--- config.mk ---
export PLATFORM = asap7
export DESIGN_NAME = ahb_lite_interconnect_flat
export DESIGN_NICKNAME = d
export VERILOG_FILES = /design/src/rtl/ahb_pkg.sv /design/src/rtl/ahb_lite_interconnect_if.sv /design/src/rtl/ahb_default_slave.sv /design/src/rtl/ahb_lite_interconnect.sv /design/src/flat_wrapper.sv
export SDC_FILE = /design/constraint.sdc
export NUM_CORES = 1
export LEC_CHECK = 0
export ABC_AREA = 1
export BUFFER_PORTS_ARGS = -buffer_cell BUFx4_ASAP7_75t_R
export CAP_MARGIN = 10
export CELL_PAD_IN_SITES_DETAIL_PLACEMENT = 0
export CELL_PAD_IN_SITES_GLOBAL_PLACEMENT = 2
export CORE_MARGIN = 1.2
export CORE_UTILIZATION = 20
export CORNER = TC
export DETAILED_ROUTE_END_ITERATION = 7
export PLACE_DENSITY = 0.81
export SYNTH_ARGS = -nofsm -noshare
export SYNTH_HDL_FRONTEND = slang
export SYNTH_SLANG_ARGS = --single-unit
export TNS_END_PERCENT = 100
--- constraint.sdc ---
# times in ps, capacitances in fF
create_clock -name HCLK -period 320 [get_ports HCLK]
set_input_delay 32 -clock HCLK [delete_from_list [all_inputs] [get_ports HCLK]]
set_output_delay 32 -clock HCLK [all_outputs]
set_load 0.5 [all_outputs]
--- src/rtl/ahb_pkg.sv ---
// Shared AHB-Lite encodings, default address map and default-slave state type
// for the single-master interconnect.
package ahb_pkg;

  localparam logic [1:0] HTRANS_IDLE   = 2'b00;
  localparam logic [1:0] HTRANS_BUSY   = 2'b01;
  localparam logic [1:0] HTRANS_NONSEQ = 2'b10;
  localparam logic [1:0] HTRANS_SEQ    = 2'b11;

  localparam logic [1:0] HRESP_OKAY  = 2'b00;
  localparam logic [1:0] HRESP_ERROR = 2'b01;

  localparam logic [31:0] DEF_S0_BASE = 32'h2000_0000;
  localparam logic [31:0] DEF_S0_MASK = 32'hFFFF_0000;
  localparam logic [31:0] DEF_S1_BASE = 32'h4000_0000;
  localparam logic [31:0] DEF_S1_MASK = 32'hFFFF_F000;
  localparam logic [31:0] DEF_S2_BASE = 32'h4000_1000;
  localparam logic [31:0] DEF_S2_MASK = 32'hFFFF_F000;

  typedef enum logic [1:0] {
    DsIdle,
    DsErr1,
    DsErr2
  } ds_state_e;

endpackage

--- src/rtl/ahb_lite_interconnect_if.sv ---
// AHB-Lite bus bundle: master-side signals plus the flattened per-slave select
// and response vectors seen by the interconnect.
interface ahb_lite_interconnect_if #(
  parameter int unsigned NUM_SLAVES = 3
);
  logic [31:0]              HADDR;
  logic [1:0]               HTRANS;
  logic                     HWRITE;
  logic [2:0]               HSIZE;
  logic [2:0]               HBURST;
  logic [3:0]               HPROT;
  logic                     HMASTLOCK;
  logic [31:0]              HWDATA;
  logic [31:0]              HRDATA;
  logic                     HREADY;
  logic [1:0]               HRESP;
  logic [NUM_SLAVES-1:0]    HSEL_S;
  logic [32*NUM_SLAVES-1:0] HRDATA_S;
  logic [NUM_SLAVES-1:0]    HREADYOUT_S;
  logic [2*NUM_SLAVES-1:0]  HRESP_S;

  modport master (
    output HADDR, HTRANS, HWRITE, HSIZE, HBURST, HPROT, HMASTLOCK, HWDATA,
    input  HRDATA, HREADY, HRESP
  );

  // Interconnect view: decode inputs and slave responses in, muxed response out.
  modport slave (
    input  HADDR, HTRANS, HRDATA_S, HREADYOUT_S, HRESP_S,
    output HRDATA, HREADY, HRESP, HSEL_S
  );
endinterface

--- src/rtl/ahb_default_slave.sv ---
// Default slave: answers unmapped NONSEQ/SEQ transfers with a two-cycle ERROR
// and keeps a saturating count of those responses.
module ahb_default_slave
  import ahb_pkg::*;
#(
  parameter int unsigned ERRCNT_W = 8
) (
  input  logic                HCLK,
  input  logic                HRESET,
  input  logic                sel,
  output logic                hreadyout,
  output logic [1:0]          hresp,
  output logic [ERRCNT_W-1:0] err_count
);

  ds_state_e           state_q, state_d;
  logic [ERRCNT_W-1:0] cnt_q;

  always_comb begin
    state_d   = state_q;
    hreadyout = 1'b1;
    hresp     = HRESP_OKAY;
    unique case (state_q)
      DsIdle: if (sel) state_d = DsErr1;
      DsErr1: begin
        hreadyout = 1'b0;
        hresp     = HRESP_ERROR;
        state_d   = DsErr2;
      end
      DsErr2: begin
        hresp   = HRESP_ERROR;
        state_d = sel ? DsErr1 : DsIdle;
      end
      default: state_d = DsIdle;
    endcase
  end

  always_ff @(posedge HCLK) begin
    if (HRESET) begin
      state_q <= DsIdle;
      cnt_q   <= '0;
    end else begin
      state_q <= state_d;
      // DsErr1 always exits to DsErr2, so landing in it is always a fresh entry.
      if (state_d == DsErr1 && cnt_q != '1) cnt_q <= cnt_q + ERRCNT_W'(1);
    end
  end

  assign err_count = cnt_q;

endmodule

--- src/rtl/ahb_lite_interconnect.sv ---
// Single-master AHB-Lite address decoder and data-phase response multiplexer
// with a built-in ERROR default slave for unmapped accesses.
module ahb_lite_interconnect
  import ahb_pkg::*;
#(
  parameter int unsigned NUM_SLAVES = 3,
  parameter logic [31:0] S0_BASE    = DEF_S0_BASE,
  parameter logic [31:0] S0_MASK    = DEF_S0_MASK,
  parameter logic [31:0] S1_BASE    = DEF_S1_BASE,
  parameter logic [31:0] S1_MASK    = DEF_S1_MASK,
  parameter logic [31:0] S2_BASE    = DEF_S2_BASE,
  parameter logic [31:0] S2_MASK    = DEF_S2_MASK,
  parameter int unsigned ERRCNT_W   = 8
) (
  input  logic                  HCLK,
  input  logic                  HRESET,
  ahb_lite_interconnect_if.slave bus,
  output logic [ERRCNT_W-1:0]   ERR_COUNT
);

  localparam logic [31:0] BASE [3] = '{S0_BASE, S1_BASE, S2_BASE};
  localparam logic [31:0] MASK [3] = '{S0_MASK, S1_MASK, S2_MASK};

  // Data-phase owner: bits [NUM_SLAVES-1:0] slaves, then DEFAULT, then NONE.
  localparam int unsigned SEL_W = NUM_SLAVES + 2;
  localparam logic [SEL_W-1:0] SEL_DEF  = {2'b01, {NUM_SLAVES{1'b0}}};
  localparam logic [SEL_W-1:0] SEL_NONE = {2'b10, {NUM_SLAVES{1'b0}}};

  logic [NUM_SLAVES-1:0] hsel;
  logic                  no_match;
  logic [SEL_W-1:0]      dp_sel_q, dp_sel_d;
  logic [31:0]           hrdata;
  logic                  hready;
  logic [1:0]            hresp;
  logic                  ds_hreadyout;
  logic [1:0]            ds_hresp;

  // Walk from the top index down so the lowest matching slave wins.
  always_comb begin
    hsel = '0;
    for (int i = NUM_SLAVES - 1; i >= 0; i--) begin
      if ((bus.HADDR & MASK[i]) == BASE[i]) begin
        hsel    = '0;
        hsel[i] = 1'b1;
      end
    end
  end

  assign no_match = (hsel == '0) && (bus.HTRANS inside {HTRANS_NONSEQ, HTRANS_SEQ});

  always_comb begin
    dp_sel_d = dp_sel_q;
    if (hready) begin
      if (hsel != '0)    dp_sel_d = {2'b00, hsel};
      else if (no_match) dp_sel_d = SEL_DEF;
      else               dp_sel_d = SEL_NONE;
    end
  end

  always_ff @(posedge HCLK) begin
    if (HRESET) dp_sel_q <= SEL_NONE;
    else        dp_sel_q <= dp_sel_d;
  end

  always_comb begin
    hrdata = '0;
    hready = 1'b1;
    hresp  = HRESP_OKAY;
    for (int i = 0; i < NUM_SLAVES; i++) begin
      if (dp_sel_q[i]) begin
        hrdata = bus.HRDATA_S[32*i +: 32];
        hready = bus.HREADYOUT_S[i];
        hresp  = bus.HRESP_S[2*i +: 2];
      end
    end
    if (dp_sel_q[NUM_SLAVES]) begin
      hready = ds_hreadyout;
      hresp  = ds_hresp;
    end
  end

  ahb_default_slave #(
    .ERRCNT_W(ERRCNT_W)
  ) u_default_slave (
    .HCLK     (HCLK),
    .HRESET   (HRESET),
    .sel      (no_match & hready),
    .hreadyout(ds_hreadyout),
    .hresp    (ds_hresp),
    .err_count(ERR_COUNT)
  );

  assign bus.HSEL_S = hsel;
  assign bus.HRDATA = hrdata;
  assign bus.HREADY = hready;
  assign bus.HRESP  = hresp;

endmodule

--- src/flat_wrapper.sv ---
// flat-port wrapper written by rule: the top's interface ports become plain ports
module ahb_lite_interconnect_flat import ahb_pkg::*;
#(
  parameter int unsigned NUM_SLAVES = 3,
  parameter logic [31:0] S0_BASE    = DEF_S0_BASE,
  parameter logic [31:0] S0_MASK    = DEF_S0_MASK,
  parameter logic [31:0] S1_BASE    = DEF_S1_BASE,
  parameter logic [31:0] S1_MASK    = DEF_S1_MASK,
  parameter logic [31:0] S2_BASE    = DEF_S2_BASE,
  parameter logic [31:0] S2_MASK    = DEF_S2_MASK,
  parameter int unsigned ERRCNT_W   = 8
)
  (HCLK, HRESET, ERR_COUNT, bus_HADDR, bus_HTRANS, bus_HRDATA_S, bus_HREADYOUT_S, bus_HRESP_S, bus_HRDATA, bus_HREADY, bus_HRESP, bus_HSEL_S);
  ahb_lite_interconnect_if #(.NUM_SLAVES(NUM_SLAVES)) bus_i ();
  input  logic HCLK;
  input  logic HRESET;
  output logic [ERRCNT_W-1:0] ERR_COUNT;
  input wire logic [$bits(bus_i.HADDR)-1:0] bus_HADDR;
  input wire logic [$bits(bus_i.HTRANS)-1:0] bus_HTRANS;
  input wire logic [$bits(bus_i.HRDATA_S)-1:0] bus_HRDATA_S;
  input wire logic [$bits(bus_i.HREADYOUT_S)-1:0] bus_HREADYOUT_S;
  input wire logic [$bits(bus_i.HRESP_S)-1:0] bus_HRESP_S;
  output wire logic [$bits(bus_i.HRDATA)-1:0] bus_HRDATA;
  output wire logic [$bits(bus_i.HREADY)-1:0] bus_HREADY;
  output wire logic [$bits(bus_i.HRESP)-1:0] bus_HRESP;
  output wire logic [$bits(bus_i.HSEL_S)-1:0] bus_HSEL_S;
  assign bus_i.HADDR = bus_HADDR;
  assign bus_i.HTRANS = bus_HTRANS;
  assign bus_i.HRDATA_S = bus_HRDATA_S;
  assign bus_i.HREADYOUT_S = bus_HREADYOUT_S;
  assign bus_i.HRESP_S = bus_HRESP_S;
  assign bus_HRDATA = bus_i.HRDATA;
  assign bus_HREADY = bus_i.HREADY;
  assign bus_HRESP = bus_i.HRESP;
  assign bus_HSEL_S = bus_i.HSEL_S;
  ahb_lite_interconnect #(.NUM_SLAVES(NUM_SLAVES), .S0_BASE(S0_BASE), .S0_MASK(S0_MASK), .S1_BASE(S1_BASE), .S1_MASK(S1_MASK), .S2_BASE(S2_BASE), .S2_MASK(S2_MASK), .ERRCNT_W(ERRCNT_W)) u_core (.HCLK(HCLK), .HRESET(HRESET), .bus(bus_i), .ERR_COUNT(ERR_COUNT));
endmodule
# ---- Word level (Yosys, flattened, before mapping)
# Cells that the tools add are included.
dict set report totals {
  word_cells 42
  in_bits 141
  output_inout_bits 46
  register_bits 14
}
dict set report op_classes {
  muxes 21
  n_addsub 1
  eq_ne 9
  reduce_logical 7
  bitwise_logic 1
}
# cell n
set ops {}
lappend ops {{two-way mux 32 bit} 3}
lappend ops {{== test 20 x 19 -> 1 bit (second input constant)} 2}
lappend ops {{== test 16 x 14 -> 1 bit (second input constant)} 1}
lappend ops {{two-way mux 2 bit} 5}
lappend ops {{two-way mux 3 bit} 3}
lappend ops {{adder 8 x 1 -> 8 bit (second input constant)} 1}
lappend ops {{two-way mux 4 bit} 2}
lappend ops {{!= test 8 bit (second input constant)} 1}
lappend ops {{two-way mux 1 bit} 7}
lappend ops {{== test 2 bit (second input constant)} 3}
lappend ops {{case mux 2 bit (3 select lines)} 1}
lappend ops {{== test 2 x 1 -> 1 bit (second input constant)} 2}
lappend ops {{zero test 3 bit} 1}
lappend ops {{nonzero test 3 bit} 1}
lappend ops {{logical AND 1 bit} 2}
lappend ops {{zero test 2 bit} 1}
lappend ops {{nonzero test 2 bit} 1}
lappend ops {{OR reduction 2 bit} 1}
lappend ops {{bitwise AND 1 bit} 1}

# ---- Longest topological paths before layout
# Gate-level depths: netlist of run 1.
dict set report depth {
  word_depth 11
  ltp_mapped 9
  mapped_depth_nobuf 9
}

# ---- Modules after synthesis
# Synthesis of run 1 repeated with hierarchy kept, for this count alone.
dict set report hier_totals {
  hier_cells 249
  hier_area_um2 25.836
}
# module n_inst seq_area_each_um2 cells_per_inst area_each_um2
set modules_own_cells {}
lappend modules_own_cells {ahb_lite_interconnect 1 1.166 176 16.840}
lappend modules_own_cells {ahb_default_slave 1 2.916 73 8.996}

# ---- Worst setup path before layout of run 1
# No wires, ideal clock.
dict set report synth_path {
  path_type {reg2reg}
  startpoint {register u_core.u_default_slave.cnt_q[0], in the netlist u_core.u_default_slave.err_count[0]}
  endpoint {register u_core.u_default_slave.cnt_q[0], in the netlist u_core.u_default_slave.err_count[0]}
  stages_incl_launch_ff 10
  required_ps 298.5
  n_path_buf 1
  synth_period_minus_slack_ps 245.8
  arrival_ps 224.3
  path_slack_ps 74.2
  setup_time_ps 21.5
  cell_sequence {DFFHQNx1 > NOR2x2 > NAND2x2 > NOR2x2 > NAND2x2 > NOR2x1 > AND3x1 > BUFx4f > OAI21x1 > AOI21x1}
}
dict set report synth_via {
  elab_chain_len 2
  word_cells_on_any_way 3
  classes_between {add/sub: 1; eq/ne: 1; reduce/logical: 1}
}
# element line
set synth_rtl {}
lappend synth_rtl {{start: declaration} ahb_default_slave.sv:17} ;# logic [ERRCNT_W-1:0] cnt_q;
lappend synth_rtl {{start signal: assignment} ahb_default_slave.sv:45} ;# if (state_d == DsErr1 && cnt_q != '1) cnt_q <= cnt_q + ERRCNT_W'(1);
lappend synth_rtl {{parallel branches: the longest is 2 deep, another holds adder 8 x 1 -> 8 bit} -}
# Several ways; the timed one is not identified.
# A chain may end at the register's enable or synchronous reset.

# ---- Worst setup path after layout of run 1
dict set report layout_path {
  startpoint {register u_core.dp_sel_q[1]}
  endpoint {output bus_HRESP[1]}
}
dict set report layout_via {
  elab_chain_len 3
}
# element line
set layout_rtl {}
lappend layout_rtl {{start: declaration} ahb_lite_interconnect.sv:31} ;# logic [SEL_W-1:0] dp_sel_q, dp_sel_d;
lappend layout_rtl {{start signal: assignment} ahb_lite_interconnect.sv:62} ;# else dp_sel_q <= dp_sel_d;
lappend layout_rtl {{two-way mux 2 bit (2 in series)} ahb_lite_interconnect.sv:70} ;# if (dp_sel_q[i]) begin
lappend layout_rtl {{two-way mux 2 bit} ahb_lite_interconnect.sv:76} ;# if (dp_sel_q[NUM_SLAVES]) begin
lappend layout_rtl {{end: declaration} flat_wrapper.sv:25} ;# output wire logic [$bits(bus_i.HRESP)-1:0] bus_HRESP;
# Every way passes these cells.

==> results of run 1 <==
what timing repair did:
action | 4_1_cts | 5_1_grt
gates cloned | 0 | 0
hold endpoints to repair | 0 | 0
endpoints found under the setup margin | 25 | 15
gates resized for setup | 1 | 1
final timing paths:
check,start,slack [ps],endpoint
max,u_core.dp_sel_q[1],12,bus_HRESP[1]
max reg2reg,u_core.u_default_slave.err_count[0],52,u_core.u_default_slave.err_count[0]
min,HRESET,9,u_core.u_default_slave.err_count[5]
min reg2reg,u_core.u_default_slave.state_q[1],64,u_core.u_default_slave.state_q[1]
state kept, by name (all words and copies together) (netlist names):
name	flops
u_core.u_default_slave.err_count	8
u_core.u_default_slave.state_q	2
u_core.dp_sel_q	4
final cells by class:
class                           instances  area [um^2]  share of cell area [%]
Sequential cell                        14         4.10                    8.81
Inverter                               27         1.39                    2.98
Multi-Input combinational cell        186         20.0                    42.9
Tap cell                               84         2.45                    5.27
Timing Repair Buffer                  178         18.2                    39.1
Clock buffer                            4        0.423                   0.909
routing by layer:
layer / vias up / global-route usage (%) / wire length [um]
M1: 1169 / - / -
M2: 1449 / 12.9 / 381
M3: 248 / 8.70 / 337
M4: 83 / 3.46 / 149
M5: 0 / 2.55 / 80
M6: 0 / 0 / 0
M7: - / 0 / 0
placed cells by master, fill, tap and decap left out, types with 2 or more instances in the layout:
cell,synthesis,layout
NOR2x1,14,14
NOR2x2,2,2
INVx2,5,5
NAND2x1,6,6
INVx1,20,20
AND3x1,2,2
OAI21x1,11,11
AND2x2,6,6
AO221x1,2,2
NAND3x1,9,9
XOR2x2,7,7
BUFx4,0,176
AO21x1,64,64
DFFHQNx1,14,13
BUFx4f,1,2
AOI21x1,10,10
NAND2x2,3,3
OA21x2,39,39
BUFx3,1,3
NAND3x2,2,2
cells by family (layout without fill, tap and decap cells):
| kind of cell | count (synthesis) | in the layout | synth area share (%) |
|---|---|---|---|
| xor gates and xnor gates | 7 | 7 | 4.18 |
| DFF | 14 | 14 | 15.2 |
| AOI/OAI and AO/OA | 129 | 129 | 47.5 |
| buffers and inverters | 43 | 209 | 10.4 |
| and+or+nand+nor | 50 | 50 | 22.7 |
where the power goes:
| part | internal [mW] | switching (mW) |
|---|---|---|
| clock | 0.0226 | 0.0170 |
| sequential | 0.0566 | 0.00460 |
| combinational | 0.132 | 0.0646 |
| total | 0.212 | 0.0862 |
cell usage after synthesis:
cell       n
AND2x2     6
AND2x4     1
AND3x1     2
AO21x1    64
AO221x1    2
AO22x1     1
AOI211x1   1
AOI21x1   10
BUFx12f    1
BUFx2     13
BUFx3      1
BUFx4f     1
DFFHQNx1  14
INVx1     20
INVx2      5
INVx3      1
INVx8      1
NAND2x1    6
NAND2x2    3
NAND3x1    9
NAND3x2    2
NOR2x1    14
NOR2x2     2
NOR3x1     1
NOR3x2     1
OA211x2    1
OA21x2    39
OAI21x1   11
OR3x1      1
OR3x2      1
OR4x1      1
XOR2x2     7
==> out/qor.yml, run 1 <==
crit_fanout: 34
post_dp_cell_area_um2: 46.0
numCtsBuffers: 3
status: "complete, no violations"
cts_root_buffer: "BUFx4"
leakage_nw: 52.5
initial_core_util_pct: 20.6
clock_path_buffers: 2
crit_chain: "INVx2 > BUFx6f > AO221x1 > OA211x2 > BUFx4"
min_period_ps: 308
post-route-drc-count: 0
diodes: 0
worstSetupPathType: "register to output pin"
synth_cell_type_count: 32
fp.coreArea_um2: 130
ios: 187
hp-class: "input port to register"
drtIter0Drc: 27
stdcell_area_um2: 46.5
cp_top_family: "buffers and inverters"
viasPerCell: 5.98
wl_per_cell_um: 1.92
dr_total_vias: 2949
synth_area_leaders: "AO21x1, DFFHQNx1, OA21x2"
fillCellCount: 652
cp_num_buf_inv: 3
r2r_cells: 8
stdcell_count: 493
start_kind: "register"
maxCapViolations: 0
grt_pass1_wl_um: 1410
tightestPinTransition_ps: 92.8
fin_nets: 551
dr.pass1.iters: 3
cts_tree: "built"
synth_top_area_share_pct: 20.9
synth_nets: 384
max_freq_ghz: 3.25
grt-ovfl-total: 0
grt_pass1_vias: 2683
drtAntennaViolNets: 0
setup_viol: 0
ys.warnings.count: 1
worstSetupEndpointType: "output pin"
crit_cells: 5
finalMaxSlewViolations: 0
post-synth-top-area-cell: "AO21x1"
fin_setup_tns_ps: 0
cts_max_level: 1
routed_wl_um: 949
cts_sinks: 14
hpwl_um: 808
post-route-util_pct: 35.6
crit_path_max_incr_delay_ps: 66
hold_viol: 0
clk_latency_ps: 49
pre_cts_ws_ps: 45.1
die_h_um: 14.0
cts_hold_buf: 0
p_per_area_nw_per_um2: 6410
synthToLayoutAreaGrowth_pct: 73.2
synth_cells: 243
core.rowCount: 42
rsz0062_at_grt: "false"
grt_start_max_net_pins: 35
synth_area_per_cell_um2: 0.110
hold-worst-slack_ps: 9.38
slew_headroom_pct: 71.0
arrival_ps: 276
fp.dieW_um: 14.0
grt_usage_pct: 5.56
post-place-cells: 489
ys_ff_latch: 14
post-route-period-util_pct: 96.2
clk_pin_slew_worst_paths_ps: 19
die_area_um2: 196
skew_ps: 1.15
cts_setup_buffers: 0
seq_area_frac_synth_pct: 15.2
synth.cell_area_um2: 26.8
drive_gt1_share_pct: 61.9
fin_ws_ps: 12.2
cp_slowest_cell: "DFFHQNx1"
required_ps: 288
hold_path_depth: 2
p_total_uw: 298
ir_worst_vdd_mv: 1.64
place_congestion: 0.549
numPortBuffers: 173
No activity file was read; power rests on OpenSTA's default activity.
==> run 2, diff against run 1 <==
--- a/config.mk
+++ b/config.mk
@@ -11,10 +11,10 @@
 export CELL_PAD_IN_SITES_DETAIL_PLACEMENT = 0
 export CELL_PAD_IN_SITES_GLOBAL_PLACEMENT = 2
 export CORE_MARGIN = 1.2
-export CORE_UTILIZATION = 20
+export CORE_UTILIZATION = 18
 export CORNER = TC
 export DETAILED_ROUTE_END_ITERATION = 7
-export PLACE_DENSITY = 0.81
+export PLACE_DENSITY = 0.77
 export SYNTH_ARGS = -nofsm -noshare
 export SYNTH_HDL_FRONTEND = slang
 export SYNTH_SLANG_ARGS = --single-unit
==> constraint.sdc (replaced) <==
# times in ps, capacitances in fF
create_clock -name HCLK -period 250 [get_ports HCLK]
set_input_delay 25 -clock HCLK [delete_from_list [all_inputs] [get_ports HCLK]]
set_output_delay 25 -clock HCLK [all_outputs]
set_load 0.5 [all_outputs]
==> out/qor.yml, run 2 (synthesis results as in run 1) <==
status: "finished with violations"
violations: "negative setup slack"
required_ps: 225
hold_end: "u_core.u_default_slave.err_count[4]"
hold_path_depth: 2
hold_viol: 0
ios: 187
crit_fanout: 9
fin_ws_ps: -28.2
post-route-period-util_pct: 111
slew_headroom_pct: 79.2
setup_viol: 48
start_kind: "register"
cts_max_level: 1
numCtsBuffers: 3
ir_worst_vdd_mv: 1.75
cp_slowest_cell: "DFFHQNx1"
clk_pin_slew_worst_paths_ps: 18
clk_latency_ps: 49
diodes: 0
cp_num_buf_inv: 3
cts_root_buffer: "BUFx4"
drtIter0Drc: 69
fin_setup_tns_ps: -942
finalMaxSlewViolations: 0
cts_sinks: 14
p_per_area_nw_per_um2: 8420
maxCapViolations: 0
cp_top_family: "buffers and inverters"
numPortBuffers: 173
post-route-util_pct: 35.2
cp_common_cell: "AO21x1"
r2r_cells: 10
r2r-start: "u_core.dp_sel_q[1]"
pre_cts_ws_ps: 7.14
die_h_um: 14.6
place_congestion: 0.553
crit_chain: "INVx2 > BUFx3 > AO21x1 > AO21x1 > OA21x2 > BUFx6f"
arrival_ps: 253
crit_cells: 6
stdcell_count: 520
hpwl_um: 852
dr.pass1.iters: 4
drive_gt1_share_pct: 64.1
worstSetupPathType: "register to output pin"
fp.dieW_um: 14.6
fillCellCount: 701
cts_tree: "built"
initial_core_util_pct: 18.6
max_freq_ghz: 3.59
grt_usage_pct: 5.52
r2r_slack_ps: -19
clock_path_buffers: 2
crit_path_max_incr_delay_ps: 65
fin_nets: 575
post-route-drc-count: 0
grt_pass1_vias: 2913
largest_reg_flops: 8
p_total_uw: 428
final_common_cell: "BUFx4"
viasPerCell: 5.80
grt_start_max_net_pins: 19
hold_start: "HRESET"
skew_ps: 2.05
dr_total_vias: 3018
rsz0062_at_grt: "true"
fp.coreArea_um2: 144
die_area_um2: 213
tightestPinTransition_ps: 66.5
wl_per_cell_um: 1.98
grt-ovfl-total: 0
layout_common_cells: "BUFx4, AO21x1, BUFx6f, OA21x2, INVx1"
post-place-cells: 503
hp-class: "input port to register"
leakage_nw: 63.8
core.rowCount: 44
drtAntennaViolNets: 0
routed_wl_um: 1030
grt_pass1_wl_um: 1510
worstSetupEndpointType: "output pin"
min_period_ps: 278
synthToLayoutAreaGrowth_pct: 89.3
timing.rr.end: "u_core.u_default_slave.err_count[0]"
-- run 2: what timing repair did --
item,CTS,global route
endpoints found under the setup margin,35,45
cloned,2,3
pin swaps,5,10
setup buffers,7,2
hold buffers,0,0
gates resized for setup,59,30
-- run 2: worst register-to-register path, stage delays in order (launching register included) --
cell and delay (ps):
DFFHQNx1 65, INVx2 23, BUFx3 25, NOR3x1 12, OAI21x1 14, BUFx3 24, NAND3x2 19, INVx3 13
NAND3x2 31, OAI21x1 18, AOI21x1 13
-- run 2: area by class of cell --
type / count / area (um^2) / share of cell area, %
inverter: 27 / 1.44 / 2.84
timing repair buffer: 202 / 22.4 / 44.2
tap: 88 / 2.57 / 5.05
sequential: 14 / 4.08 / 8.03
multi-input combinational: 186 / 20.0 / 39.3
clock buffer: 3 / 0.306 / 0.603
-- run 2: how the worst max path moves through the flow --
stage	start	to	slack, ps
final	u_core.dp_sel_q[1]	bus_HRDATA[6]	-28
after floorplan	u_core.u_default_slave.err_count[0]	u_core.u_default_slave.err_count[0]	4
after global placement	u_core.dp_sel_q[1]	bus_HRDATA[6]	7
after global routing	u_core.dp_sel_q[1]	bus_HRDATA[6]	-35
after detailed placement	u_core.dp_sel_q[1]	u_core.u_default_slave.err_count[1]	7
after CTS	u_core.dp_sel_q[0]	bus_HRDATA[1]	-27
-- run 2: power by group --
group	leakage [nW]	switching, mW	internal [mW]	total [mW]
registers	3.10	0.00329	0.0724	0.0757
logic	60.3	0.101	0.209	0.310
clock network	0.358	0.0203	0.0217	0.0420
total	63.8	0.124	0.303	0.428
-- run 2: routing by layer --
metal  vias to the layer above  wire (um)  global-route usage [%]
M1                        1216          -                       -
M2                        1477        405                    12.3
M3                         253        373                    8.87
M4                          72        159                    3.52
M5                           0         93                    2.72
M6                           0          0                       0
M7                           -          0                       0
-- run 2: per-stage QoR --
stage	instance area, um^2	hold slack (ps)
CTS	49.8	3.42
global route	50.8	3.92
floorplan	26.8	39.8
finish	50.8	3.65
global placement	47.3	57.4
detailed placement	47.3	58.1
==> run 3, diff against run 2 <==
==> constraint.sdc (replaced) <==
# times in ps, capacitances in fF
create_clock -name HCLK -period 239 [get_ports HCLK]
set_input_delay 23.9 -clock HCLK [delete_from_list [all_inputs] [get_ports HCLK]]
set_output_delay 23.9 -clock HCLK [all_outputs]
set_load 0.5 [all_outputs]
==> out/qor.yml, run 3 (synthesis results as in run 1) <==
maxCapViolations: 0
arrival_ps: 255
initial_core_util_pct: 18.6
r2r_slack_ps: -33
cts_root_buffer: "BUFx4"
crit_fanout: 9
status: "finished with violations"
switchingPower_uw: 132
seqPwrFrac_pct: 17.3
cts_tree: "built"
r2r-start: "u_core.dp_sel_q[1]"
crit_chain: "INVx2 > BUFx12f > AO221x1 > OA211x2 > BUFx4"
p_int_uw: 324
drtIter0Drc: 56
cp_slowest_cell: "DFFHQNx1"
power_frac_comb_pct: 70.8
finalMaxSlewViolations: 0
violations: "negative setup slack"
skew_ps: 1.91
stdcell_count: 523
cts_max_level: 1
ios: 187
pwr-share-clk_pct: 11.9
hold_path_depth: 2
p_sw_share_pct: 28.9
wl_per_cell_um: 2.01
timing.rr.end: "u_core.u_default_slave.err_count[5]"
dr_total_vias: 3017
fp.dieW_um: 14.6
hp-class: "input port to register"
post_dp_cell_area_um2: 47.6
cts_sinks: 14
min_period_ps: 278
grt_pass1_vias: 2869
hold_viol: 0
hold_end: "u_core.dp_sel_q[3]"
routed_wl_um: 1050
leakage_nw: 64.6
rsz0062_at_grt: "true"
numCtsBuffers: 3
pre_cts_ws_ps: -5.34
dr.pass1.iters: 4
grt_usage_pct: 5.62
stdcell_area_um2: 51.3
slew_headroom_pct: 79.1
worstSetupPathType: "register to output pin"
post-route-period-util_pct: 117
viasPerCell: 5.77
hold_start: "HRESET"
max_freq_ghz: 3.59
crit_path_max_incr_delay_ps: 65
die_h_um: 14.6
drive_gt1_share_pct: 64.4
die_area_um2: 213
r2r_cells: 10
p_per_area_nw_per_um2: 8890
numPortBuffers: 173
clock_path_buffers: 2
fin_nets: 577
core.rowCount: 44
clk_latency_ps: 50
fp.coreArea_um2: 144
grt_pass1_wl_um: 1530
clk_pin_slew_worst_paths_ps: 19
required_ps: 215
cts_hold_buf: 0
post-route-drc-count: 0
grt_start_max_net_pins: 36
layout_common_cells: "BUFx4, AO21x1, OA21x2, BUFx6f, INVx1"
drtAntennaViolNets: 0
grt-ovfl-total: 0
synthToLayoutAreaGrowth_pct: 91.0
fin_ws_ps: -39.5
start_kind: "register"
post-place-cells: 506
diodes: 0
place_congestion: 0.535
setup_viol: 48
ir_worst_vdd_mv: 2.11
largest_reg_flops: 8
final_common_cell: "BUFx4"
tightestPinTransition_ps: 66.9
hpwl_um: 837
worstSetupEndpointType: "output pin"
## run 3: timing repair
item,in CTS,in global routing
endpoints found under the setup margin,42,48
gates resized for setup,60,18
cloned,3,2
pin swaps,13,2
setup buffers,7,1
## run 3: how the worst max path moves through the flow
| stage | startpoint | to | slack (ps) | cells past startpoint |
|---|---|---|---|---|
| floorplan | u_core.u_default_slave.err_count[0] | u_core.u_default_slave.err_count[0] | -2 | 9 |
| global placement | u_core.dp_sel_q[2] | u_core.u_default_slave.err_count[5] | -4 | 9 |
| detailed placement | u_core.dp_sel_q[2] | u_core.u_default_slave.err_count[3] | -5 | 9 |
| CTS | u_core.dp_sel_q[1] | bus_HRESP[1] | -39 | 5 |
| global route | u_core.dp_sel_q[1] | bus_HRESP[1] | -49 | 5 |
| finish | u_core.dp_sel_q[1] | bus_HRESP[1] | -39 | 5 |
## run 3: worst max-delay path, delay by kind of cell, from the launching register on
family          cells  cell delay (ps)
buf+inv             3               75
flops               1               65
compound gates      2               64
## run 3: per-layer routing
layer	vias to the layer above	wire (um)	GRT usage [%]
M6	0	0	0
M4	75	156	3.31
M2	1479	413	12.3
M7	-	0	0
M5	0	91	2.70
M3	242	389	9.44
M1	1221	-	-
## run 3: layout make-up
class,count,area [um^2]
sequential,14,4.08
multi-input combinational,186,20.0
tap,88,2.57
clock buffer,4,0.423
fill,704,93.1
inverter,27,1.43
timing repair buffer,204,22.8
## run 3: power groups by stage
stage	Combinational, mW	Sequential (mW)	Clock, mW
floorplan	0.144	0.0832	0
global placement	0.278	0.0818	0
global route	0.336	0.0791	0.0575
detailed placement	0.278	0.0819	0
finish	0.323	0.0789	0.0541
CTS	0.316	0.0789	0.0550
## run 3: per-stage QoR
step / power (mW) / hold WS, ps / utilization (%) / setup TNS (ps)
after detailed placement: 0.360 / 56.7 / 33.0 / -34.9
after global routing: 0.473 / 1.85 / 35.5 / -1991
final: 0.456 / 2.03 / 35.5 / -1524
after floorplan: 0.227 / 38.7 / - / -17.1
after global placement: 0.360 / 56.3 / 33.0 / -24.3
after CTS: 0.450 / 1.27 / 35.1 / -1338
